===== src/rtl/thermal_pkg.sv =====
// Shared types and constants for the thermal covert-channel frame modulator.
// Contents: FSM state enum, start-bit level, data width and a counter-width
// helper used to size the symbol/guard/preamble counters.
package thermal_pkg;

    typedef enum logic [2:0] {
        IDLE,
        PREAMBLE,
        START,
        DATA,
        PARITY,
        GUARD
    } state_t;

    localparam logic        START_LEVEL = 1'b1;
    localparam int unsigned DATA_BITS   = 8;

    // Bits needed to count 0..n-1, never less than one bit.
    function automatic int unsigned cnt_width(input int unsigned n);
        return (n <= 2) ? 1 : $clog2(n);
    endfunction

endpackage


===== src/rtl/thermal_symbol_timer.sv =====
// Free-running cycle counter used to time symbols and the guard period.
// Ports:
//   clk_i    system clock
//   reset_i  synchronous active-high reset (count -> 0)
//   clear_i  hold the count at 0
//   term_i   terminal count value (period - 1)
//   tc_o     high on the cycle the count equals term_i; the count wraps
//            to 0 on that edge
module thermal_symbol_timer #(
    parameter int unsigned WIDTH = 1
) (
    input  logic             clk_i,
    input  logic             reset_i,
    input  logic             clear_i,
    input  logic [WIDTH-1:0] term_i,
    output logic             tc_o
);

    logic [WIDTH-1:0] count_q, count_d;

    assign tc_o = (count_q == term_i);

    always_comb begin
        count_d = count_q + 1'b1;
        if (clear_i || tc_o) begin
            count_d = '0;
        end
    end

    always_ff @(posedge clk_i) begin
        if (reset_i) begin
            count_q <= '0;
        end else begin
            count_q <= count_d;
        end
    end

endmodule


===== src/rtl/thermal_frame_modulator.sv =====
// Frames bytes for the thermal covert channel: alternating preamble
// (starting with 1), a start bit, 8 data bits MSB first, an optional even
// parity bit, then a cool-down guard with the heater held off. Each symbol
// lasts BIT_CYCLES clocks; heater_enable carries the registered symbol level.
// Optional feature: define THERMAL_PARITY_EN to insert the parity symbol.
// Ports:
//   clk            system clock
//   reset          synchronous active-high reset, aborts any frame
//   tx_data        byte to transmit
//   tx_valid       tx_data valid
//   tx_ready       high only in IDLE; transfer on tx_valid && tx_ready
//   heater_enable  registered symbol level to the heater stage
//   busy           frame in progress, guard included
//   frame_done     one-cycle pulse when the guard period ends
module thermal_frame_modulator
    import thermal_pkg::*;
#(
    parameter int unsigned BIT_CYCLES    = 50000000,
    parameter int unsigned PREAMBLE_BITS = 4,
    parameter int unsigned GUARD_CYCLES  = 100000000
) (
    input  logic       clk,
    input  logic       reset,
    input  logic [7:0] tx_data,
    input  logic       tx_valid,
    output logic       tx_ready,
    output logic       heater_enable,
    output logic       busy,
    output logic       frame_done
);

    localparam int unsigned BW = cnt_width(BIT_CYCLES);
    localparam int unsigned GW = cnt_width(GUARD_CYCLES);
    localparam int unsigned TW = (BW > GW) ? BW : GW;
    localparam int unsigned PW = cnt_width(PREAMBLE_BITS);
    localparam int unsigned IW = $clog2(DATA_BITS);

    localparam logic [TW-1:0] BIT_TERM   = TW'(BIT_CYCLES - 1);
    localparam logic [TW-1:0] GUARD_TERM = TW'(GUARD_CYCLES - 1);
    localparam logic [PW-1:0] PRE_LAST   = PW'(PREAMBLE_BITS - 1);

    state_t               state_q;
    logic [DATA_BITS-1:0] shift_q;
    logic [PW-1:0]        pre_idx_q;
    logic [IW-1:0]        bit_idx_q;
    logic                 tx_ready_q;
    logic                 heater_q;
    logic                 busy_q;
    logic                 done_q;
`ifdef THERMAL_PARITY_EN
    logic                 parity_q;
`endif

    logic          tc;
    logic [TW-1:0] term;

    // The guard period shares the symbol timer with its own terminal value.
    assign term = (state_q == GUARD) ? GUARD_TERM : BIT_TERM;

    thermal_symbol_timer #(
        .WIDTH(TW)
    ) u_timer (
        .clk_i  (clk),
        .reset_i(reset),
        .clear_i(state_q == IDLE),
        .term_i (term),
        .tc_o   (tc)
    );

    always_ff @(posedge clk) begin
        if (reset) begin
            state_q    <= IDLE;
            shift_q    <= '0;
            pre_idx_q  <= '0;
            bit_idx_q  <= '0;
            tx_ready_q <= 1'b1;
            heater_q   <= 1'b0;
            busy_q     <= 1'b0;
            done_q     <= 1'b0;
`ifdef THERMAL_PARITY_EN
            parity_q   <= 1'b0;
`endif
        end else begin
            done_q <= 1'b0;
            case (state_q)
                IDLE: begin
                    if (tx_valid) begin
                        state_q    <= PREAMBLE;
                        shift_q    <= tx_data;
                        pre_idx_q  <= '0;
                        heater_q   <= 1'b1;
                        busy_q     <= 1'b1;
                        tx_ready_q <= 1'b0;
`ifdef THERMAL_PARITY_EN
                        parity_q   <= ^tx_data;
`endif
                    end
                end
                PREAMBLE: begin
                    if (tc) begin
                        if (pre_idx_q == PRE_LAST) begin
                            state_q  <= START;
                            heater_q <= START_LEVEL;
                        end else begin
                            pre_idx_q <= pre_idx_q + 1'b1;
                            // Next symbol k+1 has level ~(k+1)[0], i.e. k[0].
                            heater_q  <= pre_idx_q[0];
                        end
                    end
                end
                START: begin
                    if (tc) begin
                        state_q   <= DATA;
                        bit_idx_q <= '1;
                        heater_q  <= shift_q[DATA_BITS-1];
                        shift_q   <= {shift_q[DATA_BITS-2:0], 1'b0};
                    end
                end
                DATA: begin
                    if (tc) begin
                        if (bit_idx_q == '0) begin
`ifdef THERMAL_PARITY_EN
                            state_q  <= PARITY;
                            heater_q <= parity_q;
`else
                            state_q  <= GUARD;
                            heater_q <= 1'b0;
`endif
                        end else begin
                            bit_idx_q <= bit_idx_q - 1'b1;
                            heater_q  <= shift_q[DATA_BITS-1];
                            shift_q   <= {shift_q[DATA_BITS-2:0], 1'b0};
                        end
                    end
                end
`ifdef THERMAL_PARITY_EN
                PARITY: begin
                    if (tc) begin
                        state_q  <= GUARD;
                        heater_q <= 1'b0;
                    end
                end
`endif
                GUARD: begin
                    if (tc) begin
                        state_q    <= IDLE;
                        done_q     <= 1'b1;
                        tx_ready_q <= 1'b1;
                        busy_q     <= 1'b0;
                    end
                end
                default: begin
                    state_q    <= IDLE;
                    tx_ready_q <= 1'b1;
                    heater_q   <= 1'b0;
                    busy_q     <= 1'b0;
                end
            endcase
        end
    end

    assign tx_ready      = tx_ready_q;
    assign heater_enable = heater_q;
    assign busy          = busy_q;
    assign frame_done    = done_q;

endmodule

===== config.mk =====
export PLATFORM = asap7
export DESIGN_NAME = thermal_frame_modulator
export DESIGN_NICKNAME = d
export VERILOG_FILES = /design/src/rtl/thermal_pkg.sv /design/src/rtl/thermal_symbol_timer.sv /design/src/rtl/thermal_frame_modulator.sv
export SDC_FILE = /design/constraint.sdc
export NUM_CORES = 1
export LEC_CHECK = 0
export BUFFER_PORTS_ARGS = -buffer_cell BUFx2_ASAP7_75t_R
export CAP_MARGIN = 20
export CORE_MARGIN = 2.5
export CORE_UTILIZATION = 60
export CORNER = TC
export CTS_BUF_LIST = BUFx4_ASAP7_75t_R BUFx8_ASAP7_75t_R
export DETAILED_ROUTE_END_ITERATION = 7
export GPL_TIMING_DRIVEN = 0
export HOLD_SLACK_MARGIN = 10.0
export PLACE_DENSITY = 0.92
export SLEW_MARGIN = 10
export SYNTH_ARGS = -nofsm -noshare
export SYNTH_HDL_FRONTEND = slang
export SYNTH_SLANG_ARGS = --single-unit

===== constraint.sdc =====
# times in ps, capacitances in fF
create_clock -name clk -period 1060 [get_ports clk]
set_input_delay 0 -clock clk [delete_from_list [all_inputs] [get_ports clk]]
set_output_delay 0 -clock clk [all_outputs]
set_load 2 [all_outputs]

Word level (Yosys, flattened, before mapping)
Index checks and enable logic that the tools add are counted.
- register bits: 47
- bits in writable memories: 0
- output and inout bits: 4
- latch bits: 0
- input bits: 11
- memory bits (read-only): 0
- word-level logic and storage cells: 79
- memories kept: 0
- multipliers: 0
- shifts and indexed selects: 0
- equal/unequal tests: 15
- bitwise gates (word level): 2
- mux-type cells: 35
- add/subtract/negate cells: 3
- magnitude comparators: 0
- divide/modulo/power cells: 0
- reduce and logical (&&, ||, !) cells: 15
- operator list (cell ; count):
    $mux W8 ; 4
    $mux W3 ; 10
    $add A27 B1 Y27 const B ; 1
    $eq A27 B27 Y1 ; 1
    $mux W27 ; 1
    $pmux W8 S3 ; 1
    $pmux W3 S5 ; 1
    $mux W1 ; 10
    $ne A2 B2 Y1 const B ; 5
    $reduce_and A5 Y1 ; 2
    $ne A2 B1 Y1 const B ; 4
    $reduce_and A4 Y1 ; 2
    $reduce_and A7 Y1 ; 1
    $eq A3 B2 Y1 const B ; 2
    $logic_not A3 Y1 ; 2
    $mux W2 ; 3
    $pmux W1 S3 ; 2
    $pmux W3 S2 ; 1
    $pmux W1 S5 ; 1
    $pmux W2 S2 ; 1
    $reduce_bool A2 Y1 ; 2
    $reduce_or A2 Y1 ; 2
    $eq A3 B1 Y1 const B ; 1
    $eq A3 B3 Y1 const B ; 1
    other kinds (8) ; 9

Depth between registers and ports, before layout
Gate-level depths: netlist of the first run.
- word-level depth: 5
- mapped depth: 9
- gate-level depth less buffers: 7

By module
A second synthesis of the first run with hierarchy kept.
- cells, all modules: 289
- area, all modules: 39.876 um^2
- modules (own cells, without submodules) (module ; area an instance (um^2) ; instances ; seq. area each (um^2) ; cells an instance):
    thermal_symbol_timer ; 22.949 ; 1 ; 7.873 ; 149
    thermal_frame_modulator ; 16.927 ; 1 ; 5.832 ; 140

Least setup slack after synthesis of the first run
Ideal clock, no wire load.
- path kind: register to register
- start point: reg u_timer.count_q[0]
- end point: reg u_timer.count_q[23]
- library setup time: 15.0 ps
- arrival: 354.8 ps
- buffers on the path: 1
- path slack: 690.3 ps
- clock period less this slack: 369.7 ps
- stages on the path, launching flop included: 9
- data required time: 1045.0 ps
- cells stage by stage: DFFHQNx1 OR5x1 OR4x1 OR4x1 BUFx3 OR3x1 OR2x2 XOR2x2 AND2x4
- word-level cells in the longest chain between the ends: 3
- elaborated cells between the ends (all ways): 4
- classes of those cells: add/sub (1); eq/ne (1); reduce/logical (2)
- RTL lines (what ; line ; RTL):
    start: declaration ; thermal_symbol_timer.sv:19 ; logic [WIDTH-1:0] count_q, count_d;
    start signal: assignment ; thermal_symbol_timer.sv:34 ; count_q <= count_d;
    branches (longest 3 deep; another with $add A27 B1 Y27) ; -- ;
Parallel ways; which one is timed is not known.
A chain may end at the register's enable or synchronous reset.

Worst setup path after layout of the first run
- start point: reg u_timer.count_q[0]
- end point: reg u_timer.count_q[25]
Same word-level chain as after synthesis.

==> reports/results.tsv, run 1 <==
stage	metric	value	unit
clock_tree	h-tree-depth	2	
worst_setup_path	arrival	461	ps
clock_tree	clockBufferDepth	2	
global_routing	gr-usage-all-layers	4.63	%
logic_synthesis	synth_cells	271	
routing	wl_m4	50	um
global_routing	grt_max_degree	15	
floorplanning	rows	27	
power	p_switching	34.4	uW
routing	viasPerCell	6.73	
logic_synthesis	syn_nets	282	
timing	finalSetupViolations	0	
clock_tree	cts_tree	built	
min_path	hp-start	tx_valid	
run_status	outcome	finished clean	
routing	wl_m2	228	um
routing	m3_length	304	um
logic_synthesis	synth-seq-area-share	39.1	%
logic_synthesis	synth_simple_gate_area_share	33.2	%
timing	fin_setup_tns	0	ps
power	leakagePower	34.0	nW
routing	wire_per_inst	1.65	um
power	p_comb_share	24.6	%
logic_synthesis	synth_area_leader_cell	DFFHQNx1	
timing	fmax	2470	MHz
timing	worst_pin_slew	100	ps
clock_tree	postCtsSetupBuffers	0	
logic_synthesis	syn_avg_cell_area	0.129	um2
timing	hold_violations	0	
clock_tree	cts_buffers	5	
timing	rsz0062_at_grt	no	
placed_design	place_inst	339	
min_path	hold_depth	6	
floorplanning	pin_count	15	
worst_setup_path	ff2ff_setup_slack	655	ps
global_routing	grt_first_pass_wirelength	1.01	mm
power	sw_frac_of_total	29.5	%
floorplanning	die_x	12.6	um
global_routing	grt_pass1_vias	2341	
placed_design	place_area	37.7	um2
timing	period_share	38.2	%
routing	routed_wl	609	um
clock_tree	clock_latency	59	ps
floorplanning	dieArea	160	um2
worst_setup_path	r2r_end	u_timer.count_q[25]	
routing	drtAntennaViolNets	0	
routing	drc	0	
clock_tree	holdBufCountCts	23	
clock_tree	clockRootBuffer	BUFx4	
routing	drt_iter0_markers	138	
timing	min_period	405	ps
finish	fin_cells	370	
logic_synthesis	synth_warnings	1	
floorplanning	die_h	12.6	um
placed_design	routabilityCongestion	0.575	
worst_setup_path	required	1116	ps
timing	final_max_slew_viol_count	0	
power	power_frac_seq	51.3	%
logic_synthesis	synth_compound_gate_area_share	18.8	%
min_path	min_path_type	in -> reg	
finish	final_area	40.1	um2
logic_synthesis	synth-xor-area-share	3.70	%
finish	syn_to_final_growth	14.3	%
worst_setup_path	cp_max_fo	8	
worst_setup_path	rr_startpoint	u_timer.count_q[0]	
timing	fin_skew	4.06	ps
placed_design	portBuffers	14	
clock_tree	clk_pin_slew	27	ps
power	finalPower	117	uW
logic_synthesis	netlist_area	35.1	um2
power	intPower	82.2	uW
worst_setup_path	ff2ff_path_depth	10	
power	power_density	2910	mW/mm2
finish	antenna_cells	0	
logic_synthesis	yosys_register_bits	47	
finish	layout-drive-gt1-share	32.6	%
power	worst_ir_drop_vdd	645	uV
worst_setup_path	cp-end-kind	flip-flop	
floorplanning	start_util	63.7	%
logic_synthesis	synth_comb_area_leader	simple AND/OR/NAND/NOR gates	
logic_synthesis	synth_fa_ha_area_share	0	%
finish	nets	326	
run	max-cap-violations	0	
clock_tree	ctsResizeCount	0	
logic_synthesis	ys_top_cells_by_area	DFFHQNx1 (39%), AND3x1 (6.2%), NAND2x1 (6.0%), OR3x1 (5.5%), OA211x2 (3.7%)	
min_path	whs_endpoint	heater_enable	
routing	vias	2490	
worst_setup_path	path_class	reg -> reg	
logic_synthesis	synth_top_area_share	39.1	%
placed_design	dp_hpwl	431	um
timing	timing.slew.headroom	68.6	%
worst_setup_path	critPathLaunchType	flip-flop	
power	pwr-share-clk	24.1	%
floorplanning	core_area	55.1	um2
logic_synthesis	synth_cell_types	32	
clock_tree	cts_sinks	47	
routing	first_pass_iters	4	
global_routing	grt_overflow	0	
[state kept, by name, indices dropped and copies added, names as in the netlist]
signal and count:
heater_enable 1, bit_idx_q 3, pre_idx_q 2, tx_ready 1, u_timer.count_q 27, busy 1, frame_done 1, state_q 3
shift_q 8
[synth_stat cells]
cell type	n
AND4x1	2
OA221x2	1
AO22x1	1
BUFx2	9
XOR2x2	5
NOR2x1	11
DFFHQNx1	47
AO32x1	1
OR2x2	6
NAND2x1	24
OR4x1	12
INVx1	25
OAI21x1	7
XNOR2x2	2
AO21x1	14
AOI211x1	3
OAI22x1	1
OR5x1	4
XNOR2x1	1
AND2x2	13
NAND3x1	1
OR3x1	22
OA21x2	7
AND2x4	2
OA211x2	11
OA22x2	1
AOI221x1	2
BUFx3	1
AO221x1	1
NOR3x1	3
AOI21x1	6
AND3x1	25
[layout by cell type, fill, tap and decap left out, drive strengths merged]
master and instances:
BUF 53, DFFHQN 47, INV 27, AND3 25, NAND2 24, OR3 22
AND2 15, AO21 14, OR4 12, NOR2 11, OA211 11, OAI21 7
OA21 7, OR2 6, AOI21 6, XOR2 5, OR5 4, NOR3 3
AOI211 3, XNOR2 3, AOI221 2, AND4 2, NAND3 1, OAI22 1
AO22 1, AO221 1, AO32 1, OA22 1, OA221 1
[how the worst max path moves through the flow]
stage                            start                   to  slack [ps]  cells past startpoint
detailed placement  u_timer.count_q[0]           shift_q[7]         671                      8
global placement    u_timer.count_q[0]           shift_q[3]         674                      8
CTS                 u_timer.count_q[0]  u_timer.count_q[25]         661                     10
floorplan           u_timer.count_q[0]  u_timer.count_q[23]         690                      8
finish              u_timer.count_q[0]  u_timer.count_q[25]         655                     10
global route        u_timer.count_q[0]  u_timer.count_q[25]         647                     10
[through the flow]
stage / hold WS, ps / util, % / setup WS, ps
floorplan: 9.64 / - / 690
global placement: 30.5 / 68.4 / 674
detailed placement: 31.1 / 68.4 / 671
CTS: 11.1 / 72.8 / 661
global route: 11.4 / 72.8 / 647
finish: 11.7 / 72.8 / 655
[layer usage]
metal	part of all wire, %	vias to the layer above	track usage, %
M7	0	-	0
M6	0	0	0
M5	4.3	0	1.85
M4	8.2	20	1.42
M3	50	123	9.30
M2	37	1309	9.83
M1	-	1038	-
[kinds of logic after synthesis]
logic type	after synthesis
xor+xnor	8
compound gates	56
flops	47
simple gates	125
buf+inv	35
[power groups by stage]
stage	clock network, mW	logic (mW)	registers (mW)
after floorplan	0	0.0232	0.0619
after global placement	0	0.0266	0.0622
after detailed placement	0	0.0269	0.0622
after CTS	0.0286	0.0287	0.0599
after global routing	0.0298	0.0303	0.0600
final	0.0281	0.0287	0.0598
[final cells by class]
type / instances / area, um2
well taps: 54 / 1.57
fillers: 276 / 15.0
repair buffers: 37 / 2.70
multi-input cells: 189 / 19.6
clock inverters: 2 / 0.146
flip-flops and latches: 47 / 13.7
plain buffers: 10 / 0.744
clock buffers: 6 / 0.612
inverters: 25 / 1.09
[critical path: stages (launching register included)]
cell and delay (ps):
DFFHQNx1 71, OR5x1 61, OR4x1 59, OR4x1 43, BUFx3 26, OR4x1 48, NOR2x1 20, OR4x1 21
BUFx2 19, AOI21x1 9, BUFx2 22
Power figures use the tool's default switching activity.
==> inputs of run 2 (changes only) <==
--- a/config.mk
+++ b/config.mk
@@ -5,6 +5,7 @@
 export SDC_FILE = /design/constraint.sdc
 export NUM_CORES = 1
 export LEC_CHECK = 0
+export ABC_AREA = 1
 export BUFFER_PORTS_ARGS = -buffer_cell BUFx2_ASAP7_75t_R
 export CAP_MARGIN = 20
 export CORE_MARGIN = 2.5
@@ -14,7 +15,7 @@
 export DETAILED_ROUTE_END_ITERATION = 7
 export GPL_TIMING_DRIVEN = 0
 export HOLD_SLACK_MARGIN = 10.0
-export PLACE_DENSITY = 0.92
+export PLACE_DENSITY = 0.91
 export SLEW_MARGIN = 10
 export SYNTH_ARGS = -nofsm -noshare
 export SYNTH_HDL_FRONTEND = slang
==> constraint.sdc (replaced) <==
# times in ps, capacitances in fF
create_clock -name clk -period 390 [get_ports clk]
set_input_delay 0 -clock clk [delete_from_list [all_inputs] [get_ports clk]]
set_output_delay 0 -clock clk [all_outputs]
set_load 2 [all_outputs]
==> reports/results.tsv, run 2 <==
stage	metric	value	unit	change
clock_tree	ctsResizeCount	0		unchanged
worst_setup_path	r2r_end	shift_q[6]		was u_timer.count_q[25]
logic_synthesis	syn_avg_cell_area	0.126	um2	was 0.129 um2
timing	final_max_slew_viol_count	0		unchanged
clock_tree	cts_buffers	5		unchanged
worst_setup_path	cp-end-kind	flip-flop		unchanged
timing	rsz0062_at_grt	no		unchanged
timing	worst_pin_slew	66.1	ps	was 100 ps
global_routing	grt_first_pass_wirelength	1.25	mm	was 1.01 mm
global_routing	grt_pass1_vias	2964		was 2341
routing	routed_wl	723	um	was 609 um
logic_synthesis	yosys_register_bits	47		unchanged
timing	fin_skew	4.40	ps	was 4.06 ps
floorplanning	die_h	13.7	um	was 12.6 um
floorplanning	pin_count	15		unchanged
finish	final_area	50.3	um2	was 40.1 um2
finish	syn_to_final_growth	11.5	%	was 14.3%
worst_setup_path	rr_startpoint	u_timer.count_q[17]		was u_timer.count_q[0]
routing	drc	0		unchanged
timing	timing.slew.headroom	79.3	%	was 68.6%
min_path	whs_endpoint	shift_q[1]		was heater_enable
logic_synthesis	synth_top_area_share	30.4	%	was 39.1%
clock_tree	cts_tree	built		unchanged
power	intPower	287	uW	was 82.2 uW
placed_design	place_inst	432		was 339
logic_synthesis	synth_common_cells	INVx1 (51), DFFHQNx1 (47), NAND2x1 (47)		was DFFHQNx1 (47), AND3x1 (25), INVx1 (25)
clock_tree	clock_latency	59	ps	about the same
power	finalPower	486	uW	was 117 uW
routing	viasPerCell	6.28		was 6.73
timing	hold_violations	0		unchanged
finish	largest-register	u_timer.count_q		unchanged
floorplanning	core_area	71.9	um2	was 55.1 um2
finish	fin_cells	463		was 370
global_routing	gr-usage-all-layers	5.06	%	was 4.63%
run_status	outcome	finished clean		unchanged
routing	vias	2909		was 2490
finish	largest_register_ffs	27		unchanged
timing	fmax	3050	MHz	was 2470 MHz
floorplanning	dieArea	187	um2	was 160 um2
power	sw_frac_of_total	41.0	%	was 29.5%
placed_design	place_area	47.8	um2	was 37.7 um2
logic_synthesis	ys_top_cells_by_area	DFFHQNx1 (30%), NAND2x1 (9.1%), OAI21x1 (7.5%), AOI21x1 (6.7%), AND3x4 (5.9%)		was DFFHQNx1 (39%), AND3x1 (6.2%), NAND2x1 (6.0%), OR3x1 (5.5%), OA211x2 (3.7%)
finish	final_cell_mix	INVx1 (51), NAND2x1 (47), DFFHQNx1 (47)		was DFFHQNx1 (47), BUFx2 (46), INVx1 (25), AND3x1 (25), NAND2x1 (24)
routing	wl_m4	50	um	unchanged
power	worst_ir_drop_vdd	2620	uV	was 645 uV
power	power_density	9660	mW/mm2	was 2910 mW/mm2
floorplanning	rows	31		was 27
worst_setup_path	path_class	reg -> reg		unchanged
timing	finalSetupViolations	0		unchanged
logic_synthesis	synth-main-ff-cell	DFFHQNx1		unchanged
timing	min_period	328	ps	was 405 ps
logic_synthesis	ys_async_sr_fraction	0	%	unchanged
run	max-cap-violations	0		unchanged
clock_tree	postCtsSetupBuffers	0		unchanged
logic_synthesis	netlist_area	45.1	um2	was 35.1 um2
min_path	hold_depth	6		unchanged
routing	drtAntennaViolNets	0		unchanged
timing	period_share	84.0	%	was 38.2%
floorplanning	die_x	13.7	um	was 12.6 um
routing	wire_per_inst	1.56	um	was 1.65 um
routing	wl_m2	258	um	was 228 um
min_path	min_path_type	in -> reg		unchanged
routing	m3_length	384	um	was 304 um
worst_setup_path	ff2ff_setup_slack	62	ps	was 655 ps
clock_tree	clockBufferDepth	2		unchanged
finish	antenna_cells	0		unchanged
logic_synthesis	syn_nets	368		was 282
logic_synthesis	synth_warnings	1		unchanged
power	p_switching	199	uW	was 34.4 uW
min_path	hp-start	tx_data[1]		was tx_valid
power	leakagePower	43.4	nW	was 34.0 nW
clock_tree	clk_pin_slew	28	ps	was 27 ps
clock_tree	h-tree-depth	2		unchanged
finish	nets	411		was 326
timing	fin_setup_tns	0	ps	unchanged
placed_design	portBuffers	13		was 14
clock_tree	holdBufCountCts	23		unchanged
logic_synthesis	synth_area_leader_cell	DFFHQNx1		unchanged
clock_tree	clockRootBuffer	BUFx4		unchanged
finish	reg_top3	u_timer.count_q (27), shift_q (8)		unchanged
routing	first_pass_iters	3		was 4
global_routing	grt_overflow	0		unchanged
power	power_frac_seq	38.3	%	was 51.3%
logic_synthesis	synth_cell_types	33		was 32
placed_design	routabilityCongestion	0.567		was 0.575
power	p_comb_share	45.9	%	was 24.6%
routing	drt_iter0_markers	53		was 138
worst_setup_path	ff2ff_path_depth	12		was 10
logic_synthesis	synth_cells	357		was 271
worst_setup_path	cp_max_fo	7		was 8
worst_setup_path	arrival	375	ps	was 461 ps
clock_tree	cts_sinks	47		unchanged
global_routing	grt_max_degree	15		unchanged
finish	mostFrequentLayoutCell	INVx1		was DFFHQNx1
placed_design	dp_hpwl	561	um	was 431 um
finish	layout-drive-gt1-share	29.7	%	was 32.6%
power	pwr-share-clk	15.8	%	was 24.1%
worst_setup_path	required	438	ps	was 1116 ps
floorplanning	start_util	62.7	%	was 63.7%
logic_synthesis	synth_most_common_cell	INVx1		was DFFHQNx1
logic_synthesis	synth-seq-area-share	30.4	%	was 39.1%
worst_setup_path	critPathLaunchType	flip-flop		unchanged
==> run 2: changes by cell type in the layout (fill, tap and decap cells not counted), sizes merged, moves of 4 or more <==
cell,delta
NAND3,+11
AOI21,+20
OA211,-11
OAI21,+22
OR4,-11
AND2,-4
OR3,-18
NOR2,+27
NAND2,+26
OR2,-6
INV,+37
OR5,-4
==> run 2: metrics by stage <==
stage | util, % | hold WS, ps | setup slack [ps]
floorplan | - | 18.2 | 96.6
global placement | 66.6 | 34.9 | 77.5
detailed placement | 66.6 | 35.7 | 75.5
CTS | 70.0 | 16.0 | 66.2
global route | 70.0 | 17.5 | 48.9
finish | 70.0 | 16.1 | 62.5
==> run 2: layout make-up <==
| class | count | area (um2) |
|---|---|---|
| plain buffers | 10 | 1.22 |
| clock buffers | 6 | 0.612 |
| clock inverters | 2 | 0.146 |
| fillers | 351 | 21.6 |
| inverters | 62 | 2.92 |
| multi-input cells | 238 | 27.2 |
| flip-flops and latches | 47 | 13.7 |
| well taps | 62 | 1.81 |
| repair buffers | 36 | 2.62 |
==> run 2: cells by family (layout without fill, tap and decap cells) <==
logic type,after synthesis,count (layout),share of synthesized area [%]
xor+xnor,7,7,2.49
simple gates,154,154,39.3
buf+inv,72,116,9.18
flops,47,47,30.4
compound gates,77,77,18.7
==> run 2: per-layer routing <==
metal / global-route usage, % / share of wire [%]
M2: 10.2 / 36
M3: 11.2 / 53
M4: 0.971 / 6.9
M5: 2.02 / 4.1
M6: 0 / 0
M7: 0 / 0
==> run 2: critical path, stage by stage (launching register included) <==
cell,delay [ps]
DFFHQNx1,71
INVx1,32
NAND2x1,15
NOR2x1,15
NAND2x1,12
OAI21x1,19
NAND2x1,19
NOR2x2,24
NOR2x2,25
NOR2x2,30
NAND2x1,17
AOI21x1,14
BUFx2,21
==> run 2: power by group through the flow <==
stage / combinational [mW] / sequential, mW / clock, mW
after global routing: 0.233 / 0.187 / 0.0818
final: 0.223 / 0.186 / 0.0767
after global placement: 0.214 / 0.193 / 0
after floorplan: 0.194 / 0.192 / 0
after CTS: 0.222 / 0.186 / 0.0776
after detailed placement: 0.217 / 0.193 / 0
==> run 2: worst max-delay path by stage <==
stage	from	end	slack, ps	cells past startpoint
3_5_place_dp	state_q[1]	u_timer.count_q[5]	75	8
3_3_place_gp	state_q[1]	u_timer.count_q[5]	78	8
2_1_floorplan	state_q[1]	u_timer.count_q[5]	97	8
4_1_cts	u_timer.count_q[17]	shift_q[6]	66	12
6_report	u_timer.count_q[17]	shift_q[6]	62	12
5_1_grt	u_timer.count_q[17]	shift_q[6]	49	12
==> inputs of run 3 (changes only) <==
--- a/config.mk
+++ b/config.mk
@@ -9,7 +9,7 @@
 export BUFFER_PORTS_ARGS = -buffer_cell BUFx2_ASAP7_75t_R
 export CAP_MARGIN = 20
 export CORE_MARGIN = 2.5
-export CORE_UTILIZATION = 60
+export CORE_UTILIZATION = 57
 export CORNER = TC
 export CTS_BUF_LIST = BUFx4_ASAP7_75t_R BUFx8_ASAP7_75t_R
 export DETAILED_ROUTE_END_ITERATION = 7
==> constraint.sdc (replaced) <==
# times in ps, capacitances in fF
create_clock -name clk -period 280 [get_ports clk]
set_input_delay 0 -clock clk [delete_from_list [all_inputs] [get_ports clk]]
set_output_delay 0 -clock clk [all_outputs]
set_load 2 [all_outputs]
==> reports/results.tsv, run 3 (synthesis results as in run 2) <==
stage	metric	value	unit	change
run_status	outcome	complete, but fails checks		was finished clean
run_status	violations	negative setup slack		
floorplanning	die_h	13.9	um	was 13.7 um
timing	min_period	293	ps	was 328 ps
min_path	hold_depth	6		unchanged
floorplanning	die_x	13.9	um	was 13.7 um
finish	fillerInstances	306		was 351
worst_setup_path	cp_slowest_cell	DFFHQNx1		unchanged
finish	largest_register_ffs	27		unchanged
placed_design	routabilityCongestion	0.538		was 0.567
timing	period_share	105	%	was 84.0%
power	leakagePower	56.4	nW	was 43.4 nW
floorplanning	dieArea	193	um2	was 187 um2
timing	fin_skew	5.68	ps	was 4.40 ps
routing	drt_iter0_markers	62		was 53
clock_tree	clock_latency	59	ps	about the same
timing	final_max_slew_viol_count	0		unchanged
timing	hold_violations	0		unchanged
floorplanning	rows	32		was 31
worst_setup_path	rr_startpoint	u_timer.count_q[0]		was u_timer.count_q[17]
clock_tree	cts_sinks	47		unchanged
worst_setup_path	max_stage_delay	73	ps	was 71 ps
placed_design	place_area	47.9	um2	was 47.8 um2
timing	finalSetupViolations	36		was 0
timing	worst_pin_slew	68.2	ps	was 66.1 ps
finish	syn_to_final_growth	23.8	%	was 11.5%
timing	timing.slew.headroom	78.7	%	was 79.3%
global_routing	grt_first_pass_wirelength	1.51	mm	was 1.25 mm
floorplanning	core_area	76.0	um2	was 71.9 um2
global_routing	grt_max_degree	14		was 15
routing	drtAntennaViolNets	0		unchanged
finish	largest-register	u_timer.count_q		unchanged
worst_setup_path	critPathLaunchType	flip-flop		unchanged
min_path	min_path_type	in -> reg		unchanged
routing	viasPerCell	6.37		was 6.28
clock_tree	cts_buffers	5		unchanged
timing	rsz0062_at_grt	yes		was no
routing	routed_wl	939	um	was 723 um
worst_setup_path	arrival	340	ps	was 375 ps
timing	fin_ws	-13.2	ps	was 62.5 ps
routing	wire_per_inst	1.81	um	was 1.56 um
finish	final_area	55.8	um2	was 50.3 um2
finish	layout-drive-gt1-share	38.8	%	was 29.7%
clock_tree	clk_pin_slew	28	ps	about the same
min_path	hp-start	tx_data[6]		was tx_data[1]
worst_setup_path	ff2ff_setup_slack	-13	ps	was 62 ps
power	worst_ir_drop_vdd	4650	uV	was 2620 uV
global_routing	grt_pass1_vias	3264		was 2964
timing	fmax	3410	MHz	was 3050 MHz
min_path	whs_endpoint	shift_q[6]		was shift_q[1]
placed_design	portBuffers	13		unchanged
worst_setup_path	required	327	ps	was 438 ps
global_routing	gr-usage-all-layers	5.84	%	was 5.06%
power	finalPower	707	uW	was 486 uW
floorplanning	start_util	59.3	%	was 62.7%
clock_tree	cts_tree	built		unchanged
clock_tree	clockBufferDepth	2		unchanged
routing	vias	3302		was 2909
worst_setup_path	r2r_end	u_timer.count_q[25]		was shift_q[6]
run	max-cap-violations	0		unchanged
worst_setup_path	cp_max_fo	10		was 7
finish	mostFrequentLayoutCell	BUFx3		was INVx1
worst_setup_path	ff2ff_path_depth	10		was 12
finish	final_cell_mix	BUFx3 (50), INVx1 (48), NAND2x1 (47), DFFHQNx1 (47), BUFx2 (39)		was INVx1 (51), NAND2x1 (47), DFFHQNx1 (47)
power	power_density	12700	mW/mm2	was 9660 mW/mm2
placed_design	dp_slack	-32.3	ps	was 75.5 ps
finish	reg_top3	u_timer.count_q (27), shift_q (8)		unchanged
worst_setup_path	path_class	reg -> reg		unchanged
placed_design	dp_hpwl	552	um	was 561 um
finish	nets	465		was 411
worst_setup_path	cp-end-kind	flip-flop		unchanged
routing	first_pass_iters	4		was 3
finish	antenna_cells	0		unchanged
routing	drc	0		unchanged
global_routing	grt_overflow	0		unchanged
worst_setup_path	path_cells	NOR2x2 -> NAND2x2 -> NOR3x1 -> NAND2x1 -> NOR2x1 -> NAND2x2 -> AND3x4 -> BUFx12f -> OAI21x1 -> NOR2x2		was INVx1 -> NAND2x1 -> NOR2x1 -> NAND2x1 -> OAI21x1 -> NAND2x1 -> NOR2x2 -> NOR2x2 -> NOR2x2 -> NAND2x1 -> AOI21x1 -> BUFx2
floorplanning	pin_count	15		unchanged
clock_tree	clockRootBuffer	BUFx4		unchanged
clock_tree	h-tree-depth	2		unchanged
## run 3: cell count changes in the layout (fill, tap and decap cells not counted), moves of 2 or more
cell,delta
AND3x4,+2
BUFx3,+49
BUFx6f,+5
INVx1,-3
## run 3: worst max-delay path by stage
stage                                   from  cells after the start                  end  slack [ps]
final                     u_timer.count_q[0]                     10  u_timer.count_q[25]         -13
after global placement            state_q[2]                      9         bit_idx_q[1]         -28
after CTS                 u_timer.count_q[1]                      9  u_timer.count_q[22]         0.6
after detailed placement          state_q[2]                      9         bit_idx_q[0]         -32
after global routing      u_timer.count_q[0]                     10  u_timer.count_q[25]         -22
after floorplan                   state_q[1]                      9   u_timer.count_q[5]         -12
## run 3: through the flow
step | utilization [%] | std cells | hold slack (ps) | TNS, ps
6_report | 73.4 | 518 | 17.1 | -287
5_1_grt | 73.4 | 518 | 17.8 | -590
4_1_cts | 71.9 | 509 | 16.6 | 0
3_5_place_dp | 63.0 | 434 | 35.9 | -1053
3_3_place_gp | 63.0 | 434 | 34.9 | -899
2_1_floorplan | - | 357 | 17.9 | -239
## run 3: final cells by class
| cell class | count | area (um2) | share of cell area (%) |
|---|---|---|---|
| buffer | 10 | 1.47 | 2.64 |
| clock buffer | 6 | 0.612 | 1.10 |
| clock inverter | 1 | 0.0729 | 0.131 |
| inverter | 62 | 2.99 | 5.36 |
| multi-input combinational | 238 | 27.5 | 49.3 |
| sequential | 47 | 13.7 | 24.6 |
| tap | 64 | 1.87 | 3.34 |
| timing repair buffer | 90 | 7.58 | 13.6 |
## run 3: worst max-delay path, delay by kind of cell, from the launching register on
family	cells	cell delay [ps]
AO/OA/AOI/OAI	1	16
AND/OR/NAND/NOR	8	167
buffers and inverters	1	24
flip-flops	1	73
## run 3: repair_timing
action | CTS | global route
hold buffers | 23 | 0
setup endpoints to repair | 46 | 46
pin swaps | 15 | 13
setup buffers | 46 | 9
endpoints found under the hold margin | 17 | 0
gates resized for setup | 6 | 8
gates cloned | 0 | 0
## run 3: per-layer routing
metal,GRT usage [%],vias to the layer above,wire (um)
M1,-,1329,-
M2,12.0,1798,344
M3,13.4,158,525
M4,1.12,17,49
M5,1.28,0,19
M6,0,0,0
M7,0,-,0
## run 3: power breakdown
group          total, mW  switching, mW  internal, mW  leakage [nW]
Sequential         0.258         0.0141         0.244          10.4
Combinational      0.344          0.210         0.134          45.3
Clock              0.104         0.0640        0.0404         0.793
Total              0.707          0.288         0.418          56.4
